**config.mk**
```make
export PLATFORM = asap7
export DESIGN_NAME = cmp_result_monitor
export DESIGN_NICKNAME = d
export VERILOG_FILES = /design/src/rtl/cmp_result_monitor.sv
export SDC_FILE = /design/constraint.sdc
export NUM_CORES = 1
export LEC_CHECK = 0
export ABC_CLOCK_PERIOD_IN_PS = 358
export BUFFER_PORTS_ARGS = -buffer_cell BUFx4_ASAP7_75t_R
export CORE_MARGIN = 1
export CORE_UTILIZATION = 55
export CORNER = TC
export DETAILED_ROUTE_END_ITERATION = 7
export PLACE_DENSITY_LB_ADDON = 0.2
export SLEW_MARGIN = 25
export SYNTH_ARGS = -nofsm -noshare
export SYNTH_HDL_FRONTEND = slang
export SYNTH_SLANG_ARGS = --single-unit
```
**constraint.sdc**
```tcl
# times in ps, capacitances in fF
create_clock -name clk -period 358 [get_ports clk]
set_clock_uncertainty 10 [all_clocks]
set_input_delay 71.6 -clock clk [delete_from_list [all_inputs] [get_ports clk]]
set_output_delay 71.6 -clock clk [all_outputs]
set_load 1 [all_outputs]
```
**src/rtl/cmp_result_monitor.sv**
```systemverilog
// ---------------------------------------------------------------------------
// cmp_result_monitor
//
// Purpose:
//   Consumes the one-hot equal/greater/less flags of a 4-bit magnitude
//   comparator and turns them into a debounced relation state. The block:
//     - commits a new stable relation once DEBOUNCE consecutive identical
//       legal samples have been seen, pulsing change_pulse for one cycle,
//     - keeps saturating per-class occurrence counters,
//     - flags samples whose flags are not one-hot.
//
// Parameters:
//   DEBOUNCE  consecutive identical legal samples needed to commit (1..15)
//   CNT_W     width of each occurrence counter
//
// Ports:
//   clk           system clock, rising edge
//   rst_n         asynchronous active-low reset
//   in_valid      flags are sampled on this edge when high
//   equal         comparator equal flag
//   greater       comparator greater flag
//   less          comparator less flag
//   clr           synchronous clear of the counters and of err
//   stable_state  00 UNKNOWN, 01 EQ, 10 GT, 11 LT (registered)
//   change_pulse  one-cycle pulse after stable_state changes (registered)
//   eq_cnt        legal EQ samples seen, saturating (registered)
//   gt_cnt        legal GT samples seen, saturating (registered)
//   lt_cnt        legal LT samples seen, saturating (registered)
//   err           illegal flag combination seen (registered)
//
// Build option:
//   CMP_MON_STICKY_ERR_EN  when defined, err stays high after an illegal
//                          sample until clr or reset; otherwise err is a
//                          one-cycle pulse per illegal sample.
// ---------------------------------------------------------------------------
module cmp_result_monitor #(
  parameter int DEBOUNCE = 3,
  parameter int CNT_W    = 8
) (
  input  logic             clk,
  input  logic             rst_n,
  input  logic             in_valid,
  input  logic             equal,
  input  logic             greater,
  input  logic             less,
  input  logic             clr,
  output logic [1:0]       stable_state,
  output logic             change_pulse,
  output logic [CNT_W-1:0] eq_cnt,
  output logic [CNT_W-1:0] gt_cnt,
  output logic [CNT_W-1:0] lt_cnt,
  output logic             err
);

  typedef enum logic [1:0] {
    ST_UNKNOWN = 2'b00,
    ST_EQ      = 2'b01,
    ST_GT      = 2'b10,
    ST_LT      = 2'b11
  } rel_e;

  localparam logic [3:0]       DEB_C   = 4'(DEBOUNCE);
  localparam logic [CNT_W-1:0] CNT_MAX = {CNT_W{1'b1}};

  // Exactly one of the three flags high (odd parity, but not all three).
  function automatic logic is_one_hot(input logic e, input logic g, input logic l);
    return (e ^ g ^ l) & ~(e & g & l);
  endfunction

  // Saturating increment: the counters stick at all-ones instead of wrapping.
  function automatic logic [CNT_W-1:0] sat_inc(input logic [CNT_W-1:0] v);
    if (v == CNT_MAX) begin
      return v;
    end else begin
      return v + CNT_W'(1);
    end
  endfunction

  rel_e             stable_r, stable_nxt_s;
  rel_e             cand_r, cand_nxt_s;
  rel_e             class_s;
  logic [3:0]       run_r, run_nxt_s;
  logic             commit_s;
  logic             legal_s;
  logic             illegal_s;
  logic             change_pulse_r;
  logic [CNT_W-1:0] eq_cnt_r, gt_cnt_r, lt_cnt_r;
  logic [CNT_W-1:0] eq_nxt_s, gt_nxt_s, lt_nxt_s;
  logic             err_r, err_nxt_s;

  assign legal_s   = in_valid & is_one_hot(equal, greater, less);
  assign illegal_s = in_valid & ~is_one_hot(equal, greater, less);

  // Decode the flag triple into a relation class (UNKNOWN when not one-hot).
  always_comb begin
    class_s = ST_UNKNOWN;
    case ({equal, greater, less})
      3'b100:  class_s = ST_EQ;
      3'b010:  class_s = ST_GT;
      3'b001:  class_s = ST_LT;
      default: class_s = ST_UNKNOWN;
    endcase
  end

  // Debounce next-state: track candidate run length and decide on commit.
  always_comb begin
    cand_nxt_s   = cand_r;
    run_nxt_s    = run_r;
    stable_nxt_s = stable_r;
    commit_s     = 1'b0;
    if (legal_s) begin
      if (class_s == cand_r) begin
        if (run_r >= DEB_C) begin
          run_nxt_s = DEB_C;
        end else begin
          run_nxt_s = run_r + 4'd1;
        end
      end else begin
        cand_nxt_s = class_s;
        run_nxt_s  = 4'd1;
      end
      // Commit is judged on the updated run length so a new state is
      // visible right after the edge sampling the DEBOUNCE-th sample.
      if ((run_nxt_s == DEB_C) && (cand_nxt_s != stable_r)) begin
        stable_nxt_s = cand_nxt_s;
        commit_s     = 1'b1;
      end else begin
        commit_s     = 1'b0;
      end
    end else if (illegal_s) begin
      // A glitch restarts the debounce but never touches the stable state.
      cand_nxt_s = ST_UNKNOWN;
      run_nxt_s  = 4'd0;
    end else begin
      cand_nxt_s = cand_r;
      run_nxt_s  = run_r;
    end
  end

  // Counter next values: clr dominates any same-cycle increment.
  always_comb begin
    eq_nxt_s = eq_cnt_r;
    gt_nxt_s = gt_cnt_r;
    lt_nxt_s = lt_cnt_r;
    if (clr) begin
      eq_nxt_s = '0;
      gt_nxt_s = '0;
      lt_nxt_s = '0;
    end else if (legal_s) begin
      case (class_s)
        ST_EQ:   eq_nxt_s = sat_inc(eq_cnt_r);
        ST_GT:   gt_nxt_s = sat_inc(gt_cnt_r);
        ST_LT:   lt_nxt_s = sat_inc(lt_cnt_r);
        default: eq_nxt_s = eq_cnt_r;
      endcase
    end else begin
      eq_nxt_s = eq_cnt_r;
    end
  end

  // Error flag next value: clr wins over a coincident illegal sample.
  always_comb begin
    err_nxt_s = 1'b0;
    if (clr) begin
      err_nxt_s = 1'b0;
    end else begin
`ifdef CMP_MON_STICKY_ERR_EN
      err_nxt_s = err_r | illegal_s;
`else
      err_nxt_s = illegal_s;
`endif
    end
  end

  // Debounce state registers and the change pulse.
  always_ff @(posedge clk or negedge rst_n) begin
    if (!rst_n) begin
      stable_r       <= ST_UNKNOWN;
      cand_r         <= ST_UNKNOWN;
      run_r          <= 4'd0;
      change_pulse_r <= 1'b0;
    end else begin
      stable_r       <= stable_nxt_s;
      cand_r         <= cand_nxt_s;
      run_r          <= run_nxt_s;
      change_pulse_r <= commit_s;
    end
  end

  // Occurrence counters and error flag registers.
  always_ff @(posedge clk or negedge rst_n) begin
    if (!rst_n) begin
      eq_cnt_r <= '0;
      gt_cnt_r <= '0;
      lt_cnt_r <= '0;
      err_r    <= 1'b0;
    end else begin
      eq_cnt_r <= eq_nxt_s;
      gt_cnt_r <= gt_nxt_s;
      lt_cnt_r <= lt_nxt_s;
      err_r    <= err_nxt_s;
    end
  end

  assign stable_state = stable_r;
  assign change_pulse = change_pulse_r;
  assign eq_cnt       = eq_cnt_r;
  assign gt_cnt       = gt_cnt_r;
  assign lt_cnt       = lt_cnt_r;
  assign err          = err_r;

endmodule

```
-- Yosys cells after proc, flatten, opt, wreduce, memory -nomap -nowiden
Cells that the tools add are included.
- register bits after elaboration: 34
- input port bits: 7
- output and inout bits: 28
- logic and storage cells: 72
- add/subtract/negate cells: 4
- $lt $le $gt $ge: 1
- equality and inequality tests: 15
- multiplexer cells: 25
- bitwise gates (word level): 9
- reduce and logical (&&, ||, !) cells: 10
- operators with widths (kind ; number):
    $mux W8 ; 12
    $add A8 B1 Y8 const B ; 3
    $eq A8 B8 Y1 const B ; 3
    $mux W4 ; 5
    $reduce_bool A2 Y1 ; 5
    $reduce_and A3 Y1 ; 3
    $mux W2 ; 4
    $ne A2 B2 Y1 const B ; 3
    $pmux W2 S3 ; 1
    $and A1 B1 Y1 ; 5
    $add A4 B1 Y4 const B ; 1
    $eq A2 B2 Y1 const B ; 2
    $eq A4 B2 Y1 const B ; 1
    $ge A4 B2 Y1 const B ; 1
    $eq A3 B1 Y1 const B ; 1
    $eq A3 B2 Y1 const B ; 1
    $eq A3 B3 Y1 const B ; 1
    $mux W1 ; 3
    $eq A2 B1 Y1 const B ; 1
    $eq A2 B2 Y1 ; 1
    $ne A2 B2 Y1 ; 1
    $not A1 Y1 ; 2
    $reduce_and A2 Y1 ; 1
    $xor A1 B1 Y1 ; 2
    $logic_and A1 B1 Y1 ; 1

-- Depth between registers and ports, before layout
Gate-level depths: netlist (run 1).
- depth in word-level cells: 10
- mapped depth: 7
- depth with buffers taken out: 6

-- Worst setup path after synthesis (run 1)
Ideal clock, no wire load.
- path type: register to register
- from: register eq_cnt_r[2] (netlist: eq_cnt[2])
- to: register eq_cnt_r[2] (netlist: eq_cnt[2])
- library setup time: 18.9 ps
- arrival: 269.5 ps
- required time: 329.1 ps
- path slack: 59.6 ps
- stages on the path, launching flop included: 7
- buffers on the path: 0
- clock period less this slack: 298.4 ps
- cell sequence: DFFASRHQNx1 OR4x1 OR5x1 NAND2x1 OR3x1 XNOR2x2 NOR2x2
- longest elaborated chain between the ends: 5
- elaborated cells between the ends (all ways): 8
- classes of those cells: add/sub (1); eq/ne (2); mux (4); reduce/logical (1)
- ends and longest elaborated chain (item ; line ; source):
    from (decl) ; 87 ; logic [CNT_W-1:0] eq_cnt_r, gt_cnt_r, lt_cnt_r;
    from (signal assigned) ; 198 ; eq_cnt_r <= eq_nxt_s;
    $add A8 B1 Y8 ; 75 ; return v + CNT_W'(1);
    $mux W8 ; 72 ; if (v == CNT_MAX) begin
    $mux W8 ; 150 ; case (class_s)
    $mux W8 ; 149 ; end else if (legal_s) begin
    $mux W8 ; 145 ; if (clr) begin
Parallel ways exist; a longest one is shown, timed or not. The select of a mux whose other input is x is not followed.
A chain may end at the register's enable or synchronous reset.

-- Worst setup path after layout (run 1)
Ends and elaborated chain as after synthesis.

==> metrics, run 1 <==
Synth area leaders DFFASRHQNx1 (45%), INVx1 (6.4%), OR4x1 (6.1%); pin count of the biggest net entering global routing 33; Post-CTS Hold Buffers 0; total gr overflow 0; DRT antenna net count 0; share of layout cells above drive strength 1 27.92%; cell area after layout 33.39 um2; Post-DP Area 32.69 um2; Tot Pwr 0.0001708 W; Post-synth ARST share 100.0%; crit path max-delay cell type DFFASRHQNx1; RSZ-0062 raised after global routing false; Die ar. 80.77 um2; Distinct cells, synth 31; slew margin rel. 52.25%; CP endpoint kind flop; vias in the first global route 1,862; first-pass GRT wire length 779 um; cell family with most CP delay simple AND/OR/NAND/NOR gates; die width 8.987 um; M3 WL ~240 um; final max-slew violation count 0; Clock Pin Slew Worst Setup and Hold Paths 31 ps; min cycle time layout 316.4 ps; HPWL Detailed ~360 um; FP Rows 25; Fillers 267; Worst Max-Slew Pin Slew 152.8 ps; synth warn 1; Synth top area share 45.17%; syn_area_per_cell 0.1356 um2; M2 Resource Use GR 15.13%; Max Fclk 3161 MHz; Cell Chain, Critical Path OR4x1, OR5x1, NAND2x1, OR3x1, XNOR2x2, NOR2x2; Synth Instances 198; prevailing post-synth register cell DFFASRHQNx1; Area Growth Syn to Fin 24.32%; data required time of the worst path between 300 and 400 ps; Post-CTS Setup Bufs 0; CP peak stage delay 79 ps; CTS sink cnt 32; Leak ~26 nW; # resized after CTS 0; TritonCTS Buffers 5; Post-Route WL 472 um; via/cell ratio 6.238; Seq/Total Area, Yosys 45.17%; Post-synth top cells INVx1 (39), DFFASRHQNx1 (32), AND3x1 (16), OR4x1 (16), NAND2x1 (10); pwr/cell area 5117 nW/um2; CP Depth 6; Worst Setup Start Kind flop; DR WL/cell 1.498 um; gpl congestion 0.5227; root cell of the clock tree BUFx2; Yosys reg bits 32; # IOs 35; Chip Height 8.987 um; most common cell in the netlist INVx1; Critical Path End eq_cnt[2]; M3 usage 15.53%; Initial DRT Pass Iterations 2; number of buffers added on ports 34; worst vdd ir 0.001122 V; Iter 0 DRT Violations 12; M2 Wirelength 161 um; Crit Path Max Fanout 4; worst setup path start eq_cnt[2]; routed wl M4 41 um; nets 271; latest clock arrival within the worst-skew pair 51 ps; final setup fails 0; Remaining DRCs 0; cell accounting for the most synthesized area DFFASRHQNx1; clk buf depth 2; worst hold path type primary input to asynchronous set/reset pin; Total GRT Usage 7.660%; Core Area 46.66 um2; vias between 1,500 and 2,000; status completed; final hold violations 0; critical path data arrival time 345 ps; global-route M4 utilization 3.043%; reg2reg start eq_cnt[2]; reg-to-reg slack, setup 42 ps; H-tree Lvls 2; MaxCap Viol Count 0; post-layout util 71.56%; Initial Utilization between 50% and 60%; worst r2r path cells 6; critical path class flop to flop; Buf/Inv on CP 0; Post-Syn Area 26.86 um2; Antenna diodes 0; CTS tree done; worst r2r dst eq_cnt[2]; Period Utilization, post-route 88.37%; setup_tns 0 ps; GRT busiest layer M3
## cells in the final DEF, fill, tap and decap left out
cell type and n:
NAND2x2 1, OAI21x1 8, AO21x1 6, AO221x1 1, INVx1 39, TIEHIx1 32
AND2x2 3, NOR2x2 1, AND3x1 16, OR2x2 6, AOI21x1 4, BUFx2 6
MAJx2 1, INVx4 1, NOR3x1 1, AND2x4 1, NOR2x1 6, INVx2 1
OR4x2 2, NAND3x1 1, OR4x1 16, OR5x1 4, XNOR2x1 1, OA21x2 6
BUFx4 34, AND4x1 4, XNOR2x2 7, NAND2x1 10, BUFx8 1, OA211x2 3
OR3x1 9, AO22x1 1, DFFASRHQNx1 32
## worst min-delay path by stage
| stage | end | slack (ps) |
|---|---|---|
| 2_1_floorplan | cand_r[0] | 40 |
| 3_3_place_gp | lt_cnt[6] | 51 |
| 3_5_place_dp | lt_cnt[6] | 52 |
| 4_1_cts | lt_cnt[5] | 17 |
| 5_1_grt | lt_cnt[5] | 14 |
| 6_report | lt_cnt[5] | 16 |
## layout make-up
type / count / area, um2 / share of cell area [%]
clock buffers: 7 / 0.6124 / 1.834
clock inverters: 1 / 0.08748 / 0.2620
inverters: 40 / 1.764 / 5.284
multi-input cells: 119 / 12.47 / 37.34
flip-flops and latches: 32 / 12.13 / 36.33
well taps: 50 / 1.458 / 4.367
tie cells: 32 / 1.400 / 4.192
repair buffers: 34 / 3.470 / 10.39
## per-layer routing
layer  share of wire (%)  vias to the layer above
M7                     0                        -
M6                     0                        0
M1                     -                      763
M3                    51                      114
M5                   5.7                        0
M2                    34                     1054
M4                   8.7                       34
## flip-flops by register name (all words and copies together), names as in the netlist
name and count:
eq_cnt 8, stable_state 2, err 1, run_r 2
lt_cnt 8, cand_r 2, change_pulse 1, gt_cnt 8
## metrics by stage
stage | hold slack, ps | cells | setup slack [ps]
finish | 16.15 | 315 | 41.62
detailed placement | 52.07 | 307 | 40.38
global route | 13.51 | 315 | 31.09
CTS | 16.67 | 315 | 41.94
global placement | 51.48 | 307 | 44.05
floorplan | 40.44 | 229 | 59.57
## worst reg2reg max path, stage by stage, from the launching register on
cell and delay (ps):
DFFASRHQNx1 79, OR4x1 54, OR5x1 57, NAND2x1 23, OR3x1 30, XNOR2x2 42, NOR2x2 10
## cell families (layout without fill, tap and decap cells)
family                     Yosys count  in the layout  share of synthesized area, %
buffers and inverters               46             82                         8.252
adders and majority gates            1              1                        0.4886
AOI/OAI and AO/OA                   29             29                         11.78
DFF                                 32             32                         45.17
xor gates and xnor gates             8              8                         4.832
other                                1             32                        0.1629
and+or+nand+nor                     81             81                         29.32
## report_power, final
part	internal, W	switching (W)	total [W]
Clock	0.0000275	0.0000362	0.0000637
Combinational	0.0000153	0.0000189	0.0000343
Sequential	0.0000676	0.00000522	0.0000728
Total	0.000110	0.0000604	0.000171
No activity file was read; power rests on OpenSTA's default activity.
==> inputs of run 2 (changes only) <==
--- a/config.mk
+++ b/config.mk
@@ -10,6 +10,7 @@
 export CORE_MARGIN = 1
 export CORE_UTILIZATION = 55
 export CORNER = TC
+export CTS_BUF_LIST = BUFx8_ASAP7_75t_R
 export DETAILED_ROUTE_END_ITERATION = 7
 export PLACE_DENSITY_LB_ADDON = 0.2
 export SLEW_MARGIN = 25
==> run 2 against run 1 <==
  * Register-to-register slack got worse by 2 ps
  * Critical path depth unchanged
  * Sequential share of layout area decreased by 0.52 points
  * Non-clock buffer count unchanged
  * Maximum frequency fell by 0.52%
  * Worst setup slack got worse by 1.7 ps
  * Clock power increased by 51%
  * Worst hold slack better by 9.3 ps
  * Sequential power increased by 1%
  * Largest power group is now the clock network
==> metrics, run 2 (synthesis results as in run 1) <==
# resized after CTS 0; Seq pwr share 36.1%; final max-slew violation count 0; gpl congestion ~0.52; routed wl M4 41 um; M3 WL 242 um; final setup fails 0; Chip Height 8.987 um; H-tree Lvls 2; vias in the first global route 1,870; most frequent cells in the layout INVx1 (40), BUFx4 (34), DFFASRHQNx1 (32), TIEHIx1 (32); data required time of the worst path around 380 ps; Die ar. 80.77 um2; Total GRT Usage about 7.6%; critical path data arrival time between 300 and 400 ps; DR WL/cell 1.486 um; DRT antenna net count 0; clk buf depth 2; post-layout util 72.59%; pwr/cell area about 6000 nW/um2; NetSw 0.00006149 W; MaxCap Viol Count 0; die width between 8 and 9 um; M2 Wirelength 157 um; Fillers ~260; vias 1,964; setup_tns 0 ps; # IOs 35; RSZ-0062 raised after global routing false; first-pass GRT wire length 780 um; status completed; Post-CTS Setup Bufs 0; commonest non-fill, non-tap cell in the layout INVx1; Core Area 46.66 um2; Worst Setup Start Kind flop; HPWL Detailed 357.3 um; Initial DRT Pass Iterations 2; via/cell ratio 6.235; Net Sw Frac 30.18%; Post-CTS Hold Buffers 0; internal power between 0.0001 and 0.00015 W; Post-Route WL 468 um; part of the power in the clock network 47.1%; pin count of the biggest net entering global routing 33; root cell of the clock tree BUFx8; Initial Utilization approximately 58%; critical path class flop to flop; min cycle time layout roughly 320 ps; latest clock arrival within the worst-skew pair ~47 ps; FP Rows 25; Clock Pin Slew Worst Setup and Hold Paths 15 ps; slew margin rel. 51.00%; Antenna diodes 0; Iter 0 DRT Violations 7; Remaining DRCs 0; worst hold path type primary input to asynchronous set/reset pin; CP endpoint kind flop; CTS tree done; Crit Path Max Fanout 4; Gate power share 16.8%; worst vdd ir 0.002329 V; Max Fclk 3144 MHz; number of buffers added on ports 34; nets 271; Period Utilization, post-route 88.84%; TritonCTS Buffers 5; Leak 26.94 nW; CTS sink cnt 32; Worst Max-Slew Pin Slew 156.8 ps; final hold violations 0; Area Growth Syn to Fin 26.11%; total gr overflow 0; share of layout cells above drive strength 1 between 20% and 30%
[run 2: layout make-up]
cell class              count  area, um2  share of cell area (%)
multi-input cells         119      12.47                   36.81
inverters                  40      1.764                   5.209
flip-flops and latches     32      12.13                   35.82
clock buffers               6      1.050                   3.099
well taps                  50      1.458                   4.305
repair buffers             34      3.470                   10.25
clock inverters             2     0.1312                  0.3874
tie cells                  32      1.400                   4.133
[run 2: critical path, cell delays in order (launching register included)]
cell,delay (ps)
DFFASRHQNx1,74
OR4x1,54
OR5x1,57
NAND2x1,25
OR3x1,30
XNOR2x2,42
NOR2x2,10
[run 2: per-layer routing]
metal | global-route usage [%] | part of all wire (%)
M4 | 2.728 | 8.8
M2 | 15.27 | 34
M7 | 0 | 0
M6 | 0 | 0
M5 | 3.626 | 5.8
M3 | 15.65 | 52
[run 2: power groups by stage]
stage                     Clock [W]  Combinational (W)  Sequential (W)
after floorplan                   0          0.0000244       0.0000740
after global placement            0          0.0000340       0.0000749
after detailed placement          0          0.0000342       0.0000750
after CTS                 0.0000977          0.0000342       0.0000735
after global routing       0.000101          0.0000363       0.0000738
final                     0.0000959          0.0000343       0.0000735
[run 2: worst paths after layout]
kind | cells past startpoint | end | start | slack [ps]
min in group clk | 2 | cand_r[1] | in_valid | 40
worst min-delay path | 1 | lt_cnt[5] | rst_n | 25
worst max-delay path | 6 | eq_cnt[2] | eq_cnt[2] | 40
worst max register to register | 6 | eq_cnt[2] | eq_cnt[2] | 40
max in group asynchronous | 1 | change_pulse | rst_n | 288
worst min register to register | 1 | lt_cnt[6] | lt_cnt[7] | 52
[run 2: through the flow]
step | instance area [um2] | worst slack [ps] | instances | total power (W) | hold WS, ps
global placement | 32.69 | 44.05 | 307 | 0.0001090 | 51.48
global route | 33.87 | 31.42 | 315 | 0.0002108 | 26.27
floorplan | 28.21 | 59.57 | 229 | 0.00009842 | 40.44
finish | 33.87 | 39.96 | 315 | 0.0002037 | 25.46
detailed placement | 32.69 | 40.38 | 307 | 0.0001091 | 52.07
CTS | 33.87 | 40.71 | 315 | 0.0002054 | 27.37
==> inputs of run 3 (changes only) <==
--- a/config.mk
+++ b/config.mk
@@ -12,7 +12,8 @@
 export CORNER = TC
 export CTS_BUF_LIST = BUFx8_ASAP7_75t_R
 export DETAILED_ROUTE_END_ITERATION = 7
-export PLACE_DENSITY_LB_ADDON = 0.2
+export GPL_TIMING_DRIVEN = 0
+export PLACE_DENSITY = 0.79
 export SLEW_MARGIN = 25
 export SYNTH_ARGS = -nofsm -noshare
 export SYNTH_HDL_FRONTEND = slang
==> run 3 against run 2 <==
  * Critical path depth is the same
  * Utilization grew 0.47 points
  * Register-to-register slack gained 3 ps
  * Worst hold slack lost 0.33 ps
  * Maximum frequency grew 1.0%
  * Count of clock-buffer cells in the layout shrank 1
  * Sequential power is essentially flat
  * Routed wire length grew 0.85%
  * Total power shrank 3.1%
  * Critical endpoint is now gt_cnt[5]
==> metrics, run 3 (synthesis results as in run 1) <==
Remaining DRCs 0; worst r2r dst gt_cnt[5]; Post-CTS Hold Buffers 0; clk buf depth 2; DRT antenna net count 0; Clock Pin Slew Worst Setup and Hold Paths 15 ps; via/cell ratio 6.141; RSZ-0062 raised after global routing false; Total GRT Usage around 8%; status completed; nets 276; Net Sw Frac 32.07%; Crit Path Max Fanout 6; Seq pwr share a little under two fifths; Post-Route WL 472 um; HPWL Detailed 358 um; slew margin rel. between 70% and 80%; CP peak stage delay 76 ps; H-tree Lvls 2; Gate power share 17.8%; CTS sink cnt 32; data required time of the worst path between 300 and 400 ps; Area Growth Syn to Fin 26.93%; Leak 27.05 nW; crit path max-delay cell type DFFASRHQNx1; reg-to-reg slack, setup 43 ps; most frequent cells in the layout INVx1 (40), BUFx4 (33), DFFASRHQNx1 (32), TIEHIx1 (32); NetSw 0.00006329 W; gpl congestion 0.5258; Antenna diodes 0; pin count of the biggest net entering global routing 33; vias between 1,500 and 2,000; first-pass GRT wire length 798 um; Post-CTS Setup Bufs 0; final max-slew violation count 0; Core Area ~47 um2; worst hold path type primary input to asynchronous set/reset pin; Cell Chain, Critical Path OR4x1, OR5x1, NAND2x2, OR3x1, AND3x1, OR2x2; share of layout cells above drive strength 1 28.89%; Fillers 261; Worst Max-Slew Pin Slew 85.28 ps; final hold violations 0; min cycle time layout around 310 ps; worst r2r path cells 6; final setup fails 0; worst vdd ir 0.002655 V; internal power about 0.00013 W; # IOs 35; vias in the first global route 1,813; TritonCTS Buffers 5; CTS tree done; # resized after CTS 0; Max Fclk 3177 MHz; FP Rows 25; part of the power in the clock network 45.0%; critical path data arrival time 335 ps; root cell of the clock tree BUFx8; setup ws final 43.19 ps; commonest non-fill, non-tap cell in the layout INVx1; Iter 0 DRT Violations 36; Place WS 44.92 ps; DR WL/cell 1.475 um; critical path class flop to flop; total gr overflow 0; Period Utilization, post-route 87.93%; number of buffers added on ports 33; reg2reg start gt_cnt[1]; MaxCap Viol Count 0; CP endpoint kind flop; Chip Height 8.987 um; Initial DRT Pass Iterations 3; Die ar. 80.77 um2; latest clock arrival within the worst-skew pair 47 ps; Initial Utilization 57.56%; pwr/cell area 5789 nW/um2; die width roughly 9 um; setup_tns 0 ps; Worst Setup Start Kind flop
-- run 3: cell types whose count changed in the layout (fill, tap and decap cells not counted), sizes merged --
cell | previous run | this run
BUF | 40 | 44
INV | 42 | 43
-- run 3: worst max path at each step --
stage	startpoint	endpoint	slack, ps	cells past startpoint
4_1_cts	gt_cnt[1]	gt_cnt[5]	45	6
6_report	gt_cnt[1]	gt_cnt[5]	43	6
3_3_place_gp	greater	stable_state[1]	45	7
3_5_place_dp	greater	stable_state[0]	45	7
5_1_grt	gt_cnt[1]	gt_cnt[5]	34	6
2_1_floorplan	eq_cnt[2]	eq_cnt[2]	60	6
-- run 3: through the flow --
stage / hold WS (ps) / utilization [%] / total power [W] / std cells / area (um2)
after floorplan: 40.44 / - / 0.00009842 / 229 / 28.21
after global placement: 51.43 / 70.81 / 0.0001096 / 312 / 33.04
after detailed placement: 51.07 / 70.81 / 0.0001099 / 312 / 33.04
after CTS: 28.90 / 73.06 / 0.0001984 / 320 / 34.09
after global routing: 29.50 / 73.06 / 0.0002034 / 320 / 34.09
final: 25.13 / 73.06 / 0.0001973 / 320 / 34.09
-- run 3: critical path, delay by kind of cell (launching register included) --
family	cells	cell delay, ps
flops	1	76
simple gates	6	211
-- run 3: layout make-up --
class,instances,area [um2],share of cell area (%)
flip-flops and latches,32,12.13,35.59
repair buffers,33,3.368,9.880
clock inverters,3,0.1750,0.5133
clock buffers,5,0.8748,2.566
plain buffers,6,0.4520,1.326
multi-input cells,119,12.47,36.57
tie cells,32,1.400,4.106
inverters,40,1.764,5.175
well taps,50,1.458,4.277
-- run 3: layer usage --
metal	up-vias	wire, um	global-route usage (%)	part of all wire (%)
M2	1068	175	17.21	37
M6	0	0	0	0
M3	98	240	15.45	51
M4	26	34	2.676	7.2
M1	773	-	-	-
M5	0	21	3.022	4.4
M7	-	0	0	0
-- run 3: power by group through the flow --
stage / Sequential, W / Clock (W) / Combinational (W)
after detailed placement: 0.0000748 / 0 / 0.0000351
after floorplan: 0.0000740 / 0 / 0.0000244
after global placement: 0.0000748 / 0 / 0.0000349
after CTS: 0.0000733 / 0.0000898 / 0.0000352
final: 0.0000734 / 0.0000888 / 0.0000352
after global routing: 0.0000737 / 0.0000925 / 0.0000372
